$ cat config.mk
export PLATFORM = ihp-sg13g2
export DESIGN_NAME = reg_write_arbiter_flat
export DESIGN_NICKNAME = d
export VERILOG_FILES = /design/src/rtl/reg_write_arbiter_pkg.sv /design/src/rtl/reg_write_arbiter_if.sv /design/src/rtl/reg_write_arbiter_rr_arbiter.sv /design/src/rtl/reg_write_arbiter.sv /design/src/flat_wrapper.sv
export SDC_FILE = /design/constraint.sdc
export NUM_CORES = 1
export LEC_CHECK = 0
export ABC_AREA = 0
export CORE_UTILIZATION = 51
export CTS_CLUSTER_DIAMETER = 50
export DETAILED_ROUTE_END_ITERATION = 12
export DONT_BUFFER_PORTS = 1
export GPL_TIMING_DRIVEN = 0
export PLACE_DENSITY = 0.76
export SKIP_CTS_REPAIR_TIMING = 1
export SLEW_MARGIN = 20
export SYNTH_ARGS = -nofsm -noshare
export SYNTH_HDL_FRONTEND = slang
export SYNTH_SLANG_ARGS = --single-unit
$ cat constraint.sdc
create_clock -name clk -period 1.45 [get_ports clk]
set_clock_uncertainty 0.2 [all_clocks]
set_input_delay 0.29 -clock clk [delete_from_list [all_inputs] [get_ports clk]]
set_output_delay 0.29 -clock clk [all_outputs]
set_load 0.03 [all_outputs]
$ cat src/rtl/reg_write_arbiter_pkg.sv
// ---------------------------------------------------------------------------
// reg_arb_pkg
//
// Purpose : shared types, default sizes and a width helper for the
//           register-bank write-port arbiter (reg_write_arbiter).
// Contents: arb_state_t   - arbiter FSM states
//           NUM_REQ       - default requester count
//           DATA_WIDTH    - default register data width
//           NUM_REGS      - default register count
//           addr_width(n) - index width for n items, never below 1
// ---------------------------------------------------------------------------
package reg_arb_pkg;

    typedef enum logic [1:0] {
        IDLE    = 2'd0,
        LOADED  = 2'd1,
        STALLED = 2'd2
    } arb_state_t;

    localparam int NUM_REQ    = 4;
    localparam int DATA_WIDTH = 8;
    localparam int NUM_REGS   = 6;

    // Width of an index able to address n items; a single item still gets a
    // one-bit index so that no zero-width vectors appear anywhere.
    function automatic int addr_width(input int n);
        return (n <= 1) ? 1 : $clog2(n);
    endfunction

endpackage

$ cat src/rtl/reg_write_arbiter_if.sv
// ---------------------------------------------------------------------------
// reg_write_arbiter_if
//
// Purpose : bundles the requester handshake and the register-bank write
//           port of reg_write_arbiter.
// Signals : req_valid [NUM_REQ]          per-requester write request
//           req_ready [NUM_REQ]          per-requester accept (combinational)
//           req_addr  [NUM_REQ*AW]       packed register index, i at [i*AW +: AW]
//           req_data  [NUM_REQ*DW]       packed write data, same packing
//           wr_stall                     bank cannot take a write this cycle
//           reg_we    [NUM_REGS]         one-hot write enable to the bank
//           reg_wdata [DATA_WIDTH]       shared write data to the bank
// Modports: master - requesters plus bank side (drives requests and stall)
//           slave  - the arbiter
// ---------------------------------------------------------------------------
interface reg_write_arbiter_if #(
    parameter int NUM_REQ    = reg_arb_pkg::NUM_REQ,
    parameter int DATA_WIDTH = reg_arb_pkg::DATA_WIDTH,
    parameter int NUM_REGS   = reg_arb_pkg::NUM_REGS
);
    import reg_arb_pkg::*;

    localparam int AW = addr_width(NUM_REGS);

    logic [NUM_REQ-1:0]            req_valid;
    logic [NUM_REQ-1:0]            req_ready;
    logic [NUM_REQ*AW-1:0]         req_addr;
    logic [NUM_REQ*DATA_WIDTH-1:0] req_data;
    logic                          wr_stall;
    logic [NUM_REGS-1:0]           reg_we;
    logic [DATA_WIDTH-1:0]         reg_wdata;

    modport master (
        output req_valid,
        output req_addr,
        output req_data,
        output wr_stall,
        input  req_ready,
        input  reg_we,
        input  reg_wdata
    );

    modport slave (
        input  req_valid,
        input  req_addr,
        input  req_data,
        input  wr_stall,
        output req_ready,
        output reg_we,
        output reg_wdata
    );

endinterface

$ cat src/rtl/reg_write_arbiter_rr_arbiter.sv
// ---------------------------------------------------------------------------
// rr_arbiter
//
// Purpose : round-robin selection among N requesters. The search starts at
//           the priority pointer and wraps; the first active request wins.
//           The pointer moves to one past the winner only when the caller
//           signals that the grant was actually used (advance).
// Ports   : clk           clock
//           rst           asynchronous active-high reset (pointer -> 0)
//           req[N]        active requests
//           advance       the current grant was consumed this cycle
//           grant_onehot  one-hot winner (all zero when nothing requests)
//           grant_idx     index of the winner (0 when nothing requests)
// ---------------------------------------------------------------------------
module rr_arbiter
    import reg_arb_pkg::*;
#(
    parameter  int N  = 4,
    localparam int IW = addr_width(N)
)(
    input  logic          clk,
    input  logic          rst,
    input  logic [N-1:0]  req,
    input  logic          advance,
    output logic [N-1:0]  grant_onehot,
    output logic [IW-1:0] grant_idx
);

    logic [IW-1:0] ptr_q;

    // Walk the requesters in priority order starting at the pointer. The
    // candidate index is reduced modulo N with a single subtraction since
    // ptr_q + k never reaches 2*N.
    always_comb begin
        int   idx;
        logic found;
        grant_onehot = '0;
        grant_idx    = '0;
        found        = 1'b0;
        idx          = 0;
        for (int k = 0; k < N; k++) begin
            idx = int'(ptr_q) + k;
            if (idx >= N) begin
                idx = idx - N;
            end
            if (!found && req[idx[IW-1:0]]) begin
                found                      = 1'b1;
                grant_onehot[idx[IW-1:0]]  = 1'b1;
                grant_idx                  = idx[IW-1:0];
            end
        end
    end

    always_ff @(posedge clk or posedge rst) begin
        if (rst) begin
            ptr_q <= '0;
        end else if (advance) begin
            ptr_q <= (grant_idx == IW'(N - 1)) ? '0 : grant_idx + 1'b1;
        end
    end

endmodule

$ cat src/rtl/reg_write_arbiter.sv
// ---------------------------------------------------------------------------
// reg_write_arbiter
//
// Purpose : shares the single write port of a register bank between
//           NUM_REQ requesters. A round-robin arbiter picks one valid
//           requester per cycle, the accepted write is captured in a single
//           staging register and, one cycle later, drives a one-hot
//           reg_we line plus the shared reg_wdata bus. wr_stall from the
//           bank freezes the stage and blocks new accepts.
// Ports   : clk          clock, all state changes on the rising edge
//           rst          asynchronous active-high reset
//           bus          reg_write_arbiter_if.slave (requests + bank port)
//           err_clr      clears err_sticky (a coincident new error wins)
//           busy         staging register holds a write
//           err_sticky   an out-of-range register index was accepted
//           write_count  [15:0] saturating count of committed in-range
//                        writes; present only when REG_WRITE_ARB_STATS_EN
//                        is defined
// Options : REG_WRITE_ARB_STATS_EN - adds the write_count output and counter.
// ---------------------------------------------------------------------------
module reg_write_arbiter
    import reg_arb_pkg::*;
#(
    parameter int NUM_REQ    = reg_arb_pkg::NUM_REQ,
    parameter int DATA_WIDTH = reg_arb_pkg::DATA_WIDTH,
    parameter int NUM_REGS   = reg_arb_pkg::NUM_REGS
)(
    input  logic               clk,
    input  logic               rst,
    reg_write_arbiter_if.slave bus,
    input  logic               err_clr,
    output logic               busy,
    output logic               err_sticky
`ifdef REG_WRITE_ARB_STATS_EN
    ,
    output logic [15:0]        write_count
`endif
);

    localparam int AW = addr_width(NUM_REGS);
    localparam int IW = addr_width(NUM_REQ);

    // -----------------------------------------------------------------------
    // Arbitration
    // -----------------------------------------------------------------------
    logic [NUM_REQ-1:0] grant_onehot;
    logic [IW-1:0]      grant_idx;
    logic               accept_ok;
    logic               transfer;

    // -----------------------------------------------------------------------
    // Stage and FSM state
    // -----------------------------------------------------------------------
    arb_state_t            state_q;
    arb_state_t            cur_state;
    logic                  stage_valid;
    logic [NUM_REGS-1:0]   stage_we_q;
    logic [DATA_WIDTH-1:0] stage_data_q;
    logic                  err_q;

    // Unpacked views of the packed request buses, and the winner's fields.
    logic [AW-1:0]         addr_arr [NUM_REQ];
    logic [DATA_WIDTH-1:0] data_arr [NUM_REQ];
    logic [AW-1:0]         win_addr;
    logic [DATA_WIDTH-1:0] win_data;
    logic [NUM_REGS-1:0]   win_we;
    logic                  win_in_range;

    generate
        for (genvar gi = 0; gi < NUM_REQ; gi++) begin : g_unpack
            assign addr_arr[gi] = bus.req_addr[gi*AW +: AW];
            assign data_arr[gi] = bus.req_data[gi*DATA_WIDTH +: DATA_WIDTH];
        end
    endgenerate

    assign win_addr = addr_arr[grant_idx];
    assign win_data = data_arr[grant_idx];

    // Decode the winner's index to one-hot before it is staged, so reg_we
    // comes straight out of a register. An index >= NUM_REGS matches no
    // line and leaves the pattern all zero, which doubles as the range check.
    generate
        for (genvar gi = 0; gi < NUM_REGS; gi++) begin : g_decode
            assign win_we[gi] = (win_addr == AW'(gi));
        end
    endgenerate

    assign win_in_range = |win_we;

    rr_arbiter #(
        .N (NUM_REQ)
    ) u_rr_arbiter (
        .clk          (clk),
        .rst          (rst),
        .req          (bus.req_valid),
        .advance      (transfer),
        .grant_onehot (grant_onehot),
        .grant_idx    (grant_idx)
    );

    // The register state only tracks whether the stage is occupied; STALLED
    // is that occupancy qualified by the live wr_stall input, because a
    // stall must suppress the write in the very cycle it is raised.
    assign stage_valid = (state_q != IDLE);

    always_comb begin
        cur_state = IDLE;
        if (stage_valid) begin
            cur_state = bus.wr_stall ? STALLED : LOADED;
        end
    end

    // A new write may enter when the stage is empty or is draining this
    // cycle. rst is included so nothing looks accepted while reset is held.
    assign accept_ok     = !rst && (!stage_valid || !bus.wr_stall);
    assign bus.req_ready = accept_ok ? grant_onehot : '0;
    assign transfer      = |(bus.req_valid & bus.req_ready);

    always_ff @(posedge clk or posedge rst) begin
        if (rst) begin
            state_q      <= IDLE;
            stage_we_q   <= '0;
            stage_data_q <= '0;
            err_q        <= 1'b0;
        end else begin
            case (cur_state)
                // Empty, or draining into the bank at this edge: refill if a
                // transfer happens, otherwise the stage empties.
                IDLE, LOADED: begin
                    if (transfer) begin
                        state_q      <= LOADED;
                        stage_we_q   <= win_we;
                        stage_data_q <= win_data;
                    end else begin
                        state_q    <= IDLE;
                        stage_we_q <= '0;
                    end
                end
                // STALLED: the stage holds and no transfer can occur.
                default: begin
                end
            endcase

            if (transfer && !win_in_range) begin
                err_q <= 1'b1;
            end else if (err_clr) begin
                err_q <= 1'b0;
            end
        end
    end

    // -----------------------------------------------------------------------
    // Bank-side outputs
    // -----------------------------------------------------------------------
    assign bus.reg_we    = bus.wr_stall ? '0 : stage_we_q;
    assign bus.reg_wdata = stage_data_q;
    assign busy          = stage_valid;
    assign err_sticky    = err_q;

`ifdef REG_WRITE_ARB_STATS_EN
    // Counts only writes that actually reach the bank: in range and unstalled.
    logic [15:0] count_q;
    logic [15:0] count_d;

    always_comb begin
        count_d = count_q;
        if ((|bus.reg_we) && (count_q != 16'hFFFF)) begin
            count_d = count_q + 16'd1;
        end
    end

    always_ff @(posedge clk or posedge rst) begin
        if (rst) begin
            count_q <= '0;
        end else begin
            count_q <= count_d;
        end
    end

    assign write_count = count_q;
`endif

endmodule
$ cat src/flat_wrapper.sv
// flat-port wrapper written by rule: the top's interface ports become plain ports
module reg_write_arbiter_flat import reg_arb_pkg::*;
#(
    parameter int NUM_REQ    = reg_arb_pkg::NUM_REQ,
    parameter int DATA_WIDTH = reg_arb_pkg::DATA_WIDTH,
    parameter int NUM_REGS   = reg_arb_pkg::NUM_REGS
)
  (clk, rst, err_clr, busy, err_sticky, bus_req_valid, bus_req_addr, bus_req_data, bus_wr_stall, bus_req_ready, bus_reg_we, bus_reg_wdata);
  reg_write_arbiter_if #(.NUM_REQ(NUM_REQ), .DATA_WIDTH(DATA_WIDTH), .NUM_REGS(NUM_REGS)) bus_i ();
  input  logic clk;
  input  logic rst;
  input  logic err_clr;
  output logic busy;
  output logic err_sticky;
  input wire logic [$bits(bus_i.req_valid)-1:0] bus_req_valid;
  input wire logic [$bits(bus_i.req_addr)-1:0] bus_req_addr;
  input wire logic [$bits(bus_i.req_data)-1:0] bus_req_data;
  input wire logic [$bits(bus_i.wr_stall)-1:0] bus_wr_stall;
  output wire logic [$bits(bus_i.req_ready)-1:0] bus_req_ready;
  output wire logic [$bits(bus_i.reg_we)-1:0] bus_reg_we;
  output wire logic [$bits(bus_i.reg_wdata)-1:0] bus_reg_wdata;
  assign bus_i.req_valid = bus_req_valid;
  assign bus_i.req_addr = bus_req_addr;
  assign bus_i.req_data = bus_req_data;
  assign bus_i.wr_stall = bus_wr_stall;
  assign bus_req_ready = bus_i.req_ready;
  assign bus_reg_we = bus_i.reg_we;
  assign bus_reg_wdata = bus_i.reg_wdata;
  reg_write_arbiter #(.NUM_REQ(NUM_REQ), .DATA_WIDTH(DATA_WIDTH), .NUM_REGS(NUM_REGS)) u_core (.clk(clk), .rst(rst), .bus(bus_i), .err_clr(err_clr), .busy(busy), .err_sticky(err_sticky));
endmodule
==> results.sh, run 1 <==
export IMPL_drive_gt1_share_pct=23.8
export IMPL_ys_flop_type="dfrbpq_1"
export IMPL_synth_seq_cells=18
export IMPL_drc=0
export IMPL_fin_area_mm2=0.00275
export IMPL_layoutNonFillerInstCount=151
export IMPL_yosysTopAreaCellShare_pct=40.7
export IMPL_first_iter_violations=80
export IMPL_worstPathCellList="buf_16 -> and2_2 -> a21oi_2 -> a221oi_1 -> buf_4 -> buf_16 -> buf_16 -> and3_2"
export IMPL_highest_layer="Metal5"
export IMPL_avgRoutedWirePerCell_um=34.2
export IMPL_synth_top_area_cell="dfrbpq_1"
export IMPL_worstPathArrival_ns=1.28
export IMPL_core_area_mm2=0.00392
export IMPL_setup_tns_final_ns=-3.74
export IMPL_max_cap_violations=0
export IMPL_synth_area_leaders="dfrbpq_1 (41%), mux4_1 (19%), mux2_1 (6.7%)"
export IMPL_via_count=1022
export IMPL_holdCritPathClass="register to register"
export IMPL_die_height_um=100
export IMPL_fillCellCount=169
export IMPL_clock_sinks=18
export IMPL_antenna_cells=0
export IMPL_critPathBufInv=4
export IMPL_power_density_mw_per_mm2=741
export IMPL_worstPathRequired_ns=0.96
export IMPL_crit_slowest_cell="dfrbpq_2"
export IMPL_viasPerCell=6.77
export IMPL_violations="negative setup slack"
export IMPL_yosysUniqueCellTypes=25
export IMPL_startpoint_type="register"
export IMPL_cts_max_level=2
export IMPL_p_clk_share_pct=9.0
export IMPL_cp_max_fo=7
export IMPL_grt_start_max_net_pins=9
export IMPL_die_w_um=100
export IMPL_yosysMostFrequentCell="dfrbpq_1"
export IMPL_cts_root_buf="buf_2"
export IMPL_synth_nets=162
export IMPL_synth_avg_cell_area_um2=19.7
export IMPL_setup_viol=19
export IMPL_worst_slew_pin_slew_ns=0.284
export IMPL_start_util_pct=55.3
export IMPL_clkLatencyLatePin_ns=0.19
export IMPL_p_leak_nw=99.2
export IMPL_wl_metal2_um=2590
export IMPL_wl_metal4_um=170
export IMPL_max_stage_delay_ns=0.22
export IMPL_antenna_found_initial=0
export IMPL_path_clk_slew_ns=0.06
export IMPL_yosys_top_cells_count="dfrbpq_1 (18), o21ai_1 (12), mux4_1 (11), nand2_1 (9), mux2_1 (8)"
export IMPL_crit_type="register to primary output"
export IMPL_finalCritPeriodShare_pct=122
export IMPL_synth_seq_area_share_pct=40.7
export IMPL_detail_route_antenna_nets=0
export IMPL_p_int_mw=1.46
export IMPL_place_area_mm2=0.00230
export IMPL_rows=16
export IMPL_grt_total_usage_pct=6.60
export IMPL_place_inst=119
export IMPL_numCtsBuffers=5
export IMPL_grt_pass1_wl_um=6840
export IMPL_p_comb_share_pct=39.8
export IMPL_seq_power_share_pct=51.1
export IMPL_max_clock_freq_mhz=566
export IMPL_synth_area_mm2=0.00217
export IMPL_cts_tree="done"
export IMPL_final_core_util_pct=70.2
export IMPL_wl_metal3_um=2370
export IMPL_hold_violations=0
export IMPL_syn_to_final_growth_pct=27.0
export IMPL_timing_final_crit_period_ns=1.77
export IMPL_cts_max_path_buffers=2
export IMPL_ios=72
export IMPL_max_slew_margin_pct=88.7
export IMPL_synth_cells=110
export IMPL_hold_ws_ns=0.0910
export IMPL_cp_common_cell="buf_16"
export IMPL_die_area_mm2=0.0100
export IMPL_overflow=0
export IMPL_end_kind="primary output"
export IMPL_status="finished, violations left"
export IMPL_nets=203
export IMPL_tap_cells=0
export IMPL_yosys_warnings=1
export IMPL_gp_congestion=0.609
export IMPL_drv_slew=0
export IMPL_sw_frac_of_total_pct=28.3
export IMPL_dr_pass1_iters=4
export IMPL_power_switching_mw=0.577
export IMPL_rsz0062_at_grt="yes"
export IMPL_totalWireLength_um=5170
export IMPL_grt_pass1_vias=921
export IMPL_worst_slack_ns=-0.317
export IMPL_hpwl_um=4030
export IMPL_portBuffers=0
export IMPL_peakVddDrop_mv=8.99
export IMPL_crit_family="buffers and inverters"
export IMPL_drv_fanout=0
worst min-delay path, delay by kind of cell, from the launching register on:
kind | cells | cell delay, ns
compound gates | 1 | 0.04
flops | 1 | 0.19
simple gates | 1 | 0.04
worst paths after layout:
path	startpoint	to	slack, ns	cells after the start
hold reg to reg	u_core.stage_we_q[3]	u_core.stage_we_q[3]	0.09	2
hold / removal	u_core.stage_we_q[3]	u_core.stage_we_q[3]	0.09	2
setup / recovery	u_core.u_rr_arbiter.ptr_q[1]	bus_req_ready[3]	-0.32	8
min in group asynchronous	rst	u_core.stage_we_q[3]	0.10	1
max in group asynchronous	rst	u_core.stage_we_q[1]	0.65	2
setup reg to reg	u_core.u_rr_arbiter.ptr_q[1]	u_core.bus.reg_wdata[1]	-0.30	11
registers in the layout, summed over array words and instances, names as in the netlist:
signal and flops:
u_core.bus.reg_wdata 8, u_core.stage_we_q 6, u_core.u_rr_arbiter.ptr_q 2, u_core.err_sticky 1, u_core.state_q 1
logic make-up (layout without fill, tap and decap cells):
kind of cell	count (synthesis)	in the layout	synth area share [%]
AND/OR/NAND/NOR	36	36	15.3
AO/OA/AOI/OAI	23	23	10.4
multiplexers	19	19	26.0
flip-flops	18	18	40.7
buffers and inverters	14	55	7.54
power groups by stage:
| stage | clock, mW | sequential [mW] | combinational (mW) |
|---|---|---|---|
| 3_3_place_gp | 0 | 1.04 | 0.550 |
| 4_1_cts | 0.183 | 1.03 | 0.589 |
| 5_1_grt | 0.207 | 1.06 | 0.857 |
| 6_report | 0.184 | 1.04 | 0.812 |
| 2_1_floorplan | 0 | 1.01 | 0.510 |
| 3_5_place_dp | 0 | 1.04 | 0.591 |
metrics by stage:
stage | setup slack (ns) | power, mW
final | -0.317 | 2.04
after global routing | -0.422 | 2.12
after CTS | -0.886 | 1.81
after detailed placement | -0.664 | 1.63
after global placement | -0.128 | 1.59
after floorplan | -0.0238 | 1.52
placed cells by master (no fill, tap or decap), drive strengths merged:
cell type	instances
or2	2
mux4	11
and3	3
dlygate4sd3	1
nand3	2
nor2b	6
inv	8
o21ai	12
dfrbpq	18
buf	46
mux2	8
nor2	5
a21oi	6
a221oi	1
nor3	2
and2	2
nor4	1
a22oi	2
a21o	2
nand2b	4
nand2	9
cell type report:
cell class / instances / area (um^2) / share of cell area, %
repair buffers: 36 / 454 / 16.5
inverters: 6 / 34.5 / 1.25
flip-flops and latches: 18 / 887 / 32.3
clock buffers: 5 / 45.4 / 1.65
plain buffers: 6 / 174 / 6.33
clock inverters: 2 / 10.9 / 0.396
multi-input cells: 78 / 1140 / 41.6
metal layers:
layer / track usage, % / up-vias
Metal3: 11.0 / 37
Metal2: 15.9 / 479
Metal4: 0 / 3
Metal5: 0 / -
Metal1: - / 503
(Power assumes the default switching activity.)
==> inputs of run 2 (changes only) <==
- PLACE_DENSITY: 0.76 -> 0.73
- clock period: 1.45 -> 1.9 ns (I/O delays scaled with it)
==> results.sh, run 2 (same netlist as run 1, synthesis figures left out) <==
export IMPL_critPathBufInv=4
export IMPL_r2r_start="u_core.u_rr_arbiter.ptr_q[1]"
export IMPL_cts_tree="done"
export IMPL_grt_start_max_net_pins=9
export IMPL_rrSetupSlack_ns=0.14
export IMPL_cp_max_fo=8
export IMPL_die_area_mm2=0.0100
export IMPL_antenna_cells=0
export IMPL_drive_gt1_share_pct=19.3
export IMPL_max_cap_violations=0
export IMPL_crit_slowest_cell="dfrbpq_2"
export IMPL_final_common_cell="dfrbpq_1"
export IMPL_worstPathRequired_ns=1.32
export IMPL_first_iter_violations=55
export IMPL_via_count=971
export IMPL_crit_type="register to primary output"
export IMPL_grt_pass1_wl_um=7280
export IMPL_dr_pass1_iters=4
export IMPL_timing_final_crit_period_ns=1.89
export IMPL_hold_ws_ns=0.0645
export IMPL_detail_route_antenna_nets=0
export IMPL_hold_violations=0
export IMPL_finalCritPeriodShare_pct=99.4
export IMPL_tap_cells=0
export IMPL_cts_root_buf="buf_2"
export IMPL_avgRoutedWirePerCell_um=38.3
export IMPL_cts_max_level=2
export IMPL_drv_slew=0
export IMPL_end_kind="primary output"
export IMPL_max_slew_margin_pct=88.9
export IMPL_path_clk_slew_ns=0.07
export IMPL_die_height_um=100
export IMPL_p_leak_nw=108
export IMPL_largest_reg_flops=8
export IMPL_die_w_um=100
export IMPL_viasPerCell=7.19
export IMPL_crit_family="buffers and inverters"
export IMPL_worstPathArrival_ns=1.31
export IMPL_crit_start="u_core.u_rr_arbiter.ptr_q[1]"
export IMPL_status="complete, no violations"
export IMPL_grt_total_usage_pct=7.12
export IMPL_worst_slack_ns=0.0115
export IMPL_rsz0062_at_grt="yes"
export IMPL_worst_slew_pin_slew_ns=0.279
export IMPL_clock_sinks=18
export IMPL_drc=0
export IMPL_nets=187
export IMPL_most_common_layout_cells="dfrbpq_1 (16), buf_1 (15), o21ai_1 (12), mux4_1 (11), nand2_1 (9)"
export IMPL_max_stage_delay_ns=0.21
export IMPL_p_total_mw=1.45
export IMPL_peakVddDrop_mv=3.47
export IMPL_rows=16
export IMPL_startpoint_type="register"
export IMPL_pre_cts_ws_ns=-0.368
export IMPL_antenna_found_initial=0
export IMPL_numCtsBuffers=5
export IMPL_hpwl_um=4200
export IMPL_syn_to_final_growth_pct=13.4
export IMPL_start_util_pct=55.3
export IMPL_cp_common_cell="buf_16"
export IMPL_totalWireLength_um=5170
export IMPL_drv_fanout=0
export IMPL_max_clock_freq_mhz=530
export IMPL_ios=72
export IMPL_overflow=0
export IMPL_core_area_mm2=0.00392
export IMPL_gp_congestion=0.599
export IMPL_clkLatencyLatePin_ns=0.20
export IMPL_worstPathCellList="buf_8 -> and2_2 -> a21oi_2 -> a221oi_1 -> buf_4 -> buf_16 -> buf_16 -> and3_2"
export IMPL_setup_viol=0
export IMPL_min_delay_start="err_clr"
export IMPL_cts_max_path_buffers=2
export IMPL_power_density_mw_per_mm2=591
export IMPL_holdCritPathClass="primary input to register"
export IMPL_grt_pass1_vias=958
export IMPL_portBuffers=0
run 2: cell types whose count changed in the layout (fill, tap and decap cells not counted), sizes merged:
| cell | before | now |
|---|---|---|
| dlygate4sd3 | 1 | 0 |
| buf | 46 | 31 |
run 2: stage by stage:
step | utilization [%] | cells | setup TNS (ns) | area (um^2)
6_report | 62.7 | 135 | 0 | 2460
5_1_grt | 62.7 | 135 | -0.0891 | 2460
4_1_cts | 58.4 | 126 | -1.48 | 2290
3_5_place_dp | 56.9 | 119 | -2.85 | 2230
3_3_place_gp | 55.3 | 110 | 0 | 2170
2_1_floorplan | - | 110 | 0 | 2170
run 2: worst paths after layout:
kind,to,cells after the start
max,bus_req_ready[3],8
min,u_core.err_sticky,1
max reg2reg,u_core.stage_we_q[2],9
min reg2reg,u_core.stage_we_q[1],2
max in group asynchronous,u_core.bus.reg_wdata[1],2
min in group asynchronous,u_core.state_q[0],1
run 2: layout make-up:
| cell class | instances | area [um^2] |
|---|---|---|
| Buffer | 7 | 129 |
| Fill cell | 201 | 1460 |
| Inverter | 6 | 34.5 |
| Multi-Input combinational cell | 78 | 1130 |
| Timing Repair Buffer | 19 | 218 |
| Clock buffer | 5 | 45.4 |
| Sequential cell | 18 | 885 |
| Clock inverter | 2 | 10.9 |
run 2: power by group:
part	total (mW)	switching [mW]	internal [mW]
combinational	0.517	0.199	0.318
sequential	0.787	0.128	0.659
clock	0.147	0.0912	0.0557
run 2: routing by layer:
layer   track usage [%]  wire, um  up-vias
Metal1                -         -      473
Metal2             18.9      2870      462
Metal3             10.6      2110       33
Metal4                0       178        3
Metal5                0        12        -
==> inputs of run 3 (changes only) <==
- SETUP_SLACK_MARGIN: default -> 0.4
==> results.sh, run 3 (same netlist as run 1, synthesis figures left out) <==
export IMPL_holdCritPathClass="primary input to register"
export IMPL_hpwl_um=4020
export IMPL_clkLatencyLatePin_ns=0.18
export IMPL_first_iter_violations=77
export IMPL_overflow=0
export IMPL_cts_tree="done"
export IMPL_max_slew_margin_pct=88.3
export IMPL_start_util_pct=55.3
export IMPL_rrSetupSlack_ns=0.08
export IMPL_layoutNonFillerInstCount=147
export IMPL_p_leak_nw=100
export IMPL_portBuffers=0
export IMPL_power_density_mw_per_mm2=570
export IMPL_end_kind="primary output"
export IMPL_die_w_um=100
export IMPL_viasPerCell=6.59
export IMPL_cp_max_fo=8
export IMPL_cts_max_level=2
export IMPL_timing_final_crit_period_ns=1.88
export IMPL_place_inst=120
export IMPL_via_count=968
export IMPL_die_area_mm2=0.0100
export IMPL_hold_depth=1
export IMPL_finalCritPeriodShare_pct=99.2
export IMPL_path_clk_slew_ns=0.05
export IMPL_reg2reg_depth=11
export IMPL_clock_sinks=18
export IMPL_grt_start_max_net_pins=9
export IMPL_rows=16
export IMPL_startpoint_type="primary input"
export IMPL_rsz0062_at_grt="yes"
export IMPL_max_cap_violations=0
export IMPL_worstPathArrival_ns=1.30
export IMPL_largest_reg_flops=8
export IMPL_die_height_um=100
export IMPL_crit_type="primary input to primary output"
export IMPL_cts_max_path_buffers=2
export IMPL_most_common_layout_cells="buf_1 (23), dfrbpq_1 (16), o21ai_1 (12), mux4_1 (11), buf_2 (10)"
export IMPL_worst_slack_ns=0.0156
export IMPL_syn_to_final_growth_pct=22.2
export IMPL_worst_slew_pin_slew_ns=0.294
export IMPL_tap_cells=0
export IMPL_antenna_cells=0
export IMPL_drv_slew=0
export IMPL_dr_pass1_iters=4
export IMPL_cts_root_buf="buf_2"
export IMPL_ios=72
export IMPL_status="complete, no violations"
export IMPL_numCtsBuffers=5
export IMPL_hold_violations=0
export IMPL_drc=0
export IMPL_avgRoutedWirePerCell_um=33.9
export IMPL_core_area_mm2=0.00392
export IMPL_grt_pass1_wl_um=6750
export IMPL_fin_area_mm2=0.00265
export IMPL_place_area_mm2=0.00233
export IMPL_gp_congestion=0.623
export IMPL_drv_fanout=0
export IMPL_p_total_mw=1.51
export IMPL_max_clock_freq_mhz=531
export IMPL_totalWireLength_um=4990
export IMPL_grt_pass1_vias=914
export IMPL_detail_route_antenna_nets=0
export IMPL_peakVddDrop_mv=5.62
export IMPL_final_common_cell="buf_1"
export IMPL_pre_cts_ws_ns=-0.376
export IMPL_grt_total_usage_pct=6.61
export IMPL_nets=199
export IMPL_setup_viol=0
export IMPL_worstPathRequired_ns=1.32
export IMPL_antenna_found_initial=0
export IMPL_drive_gt1_share_pct=22.4
## run 3: changes by cell type in the layout (fill, tap and decap cells not counted), moves of 2 or more
cell / previous run / this run
and3_1: 2 / 0
buf_16: 2 / 5
and3_2: 1 / 3
buf_2: 7 / 10
buf_1: 15 / 23
## run 3: critical path, cell delays in order
cell and delay, ns:
buf_16 0.06, buf_2 0.11, a21oi_2 0.07, o21ai_1 0.08
a22oi_1 0.13, buf_4 0.13, buf_4 0.12, and3_2 0.21
## run 3: worst paths after layout
kind / from / to
min in group asynchronous: rst / u_core.bus.reg_wdata[3]
max: bus_req_valid[1] / bus_req_ready[3]
min: err_clr / u_core.err_sticky
min reg2reg: u_core.stage_we_q[1] / u_core.stage_we_q[1]
max in group asynchronous: rst / u_core.bus.reg_wdata[0]
max reg2reg: u_core.u_rr_arbiter.ptr_q[1] / u_core.bus.reg_wdata[4]
## run 3: final cells by class
class | instances | area, um^2
timing repair buffer | 30 | 323
buffer | 8 | 207
fill | 188 | 1270
clock inverter | 2 | 10.9
sequential | 18 | 885
inverter | 6 | 32.7
multi-input combinational | 78 | 1140
clock buffer | 5 | 45.4
## run 3: power breakdown
part | total, mW | switching (mW) | internal (mW)
Sequential | 0.787 | 0.127 | 0.660
Combinational | 0.586 | 0.212 | 0.374
Clock | 0.136 | 0.0801 | 0.0554
## run 3: metrics by stage
step | hold WS [ns] | util [%] | TNS, ns
global route | 0.0531 | 67.5 | -0.123
global placement | 0.0704 | 57.6 | 0
floorplan | 0.0604 | - | 0
CTS | 0.0666 | 60.9 | -1.73
detailed placement | 0.0742 | 59.4 | -3.13
finish | 0.0711 | 67.5 | 0
## run 3: per-layer routing
| layer | part of all wire (%) | wire length (um) | global-route usage [%] |
|---|---|---|---|
| Metal5 | 0 | 0 | 0 |
| Metal4 | 2.3 | 115 | 0 |
| Metal3 | 43 | 2140 | 10.0 |
| Metal2 | 55 | 2730 | 17.3 |
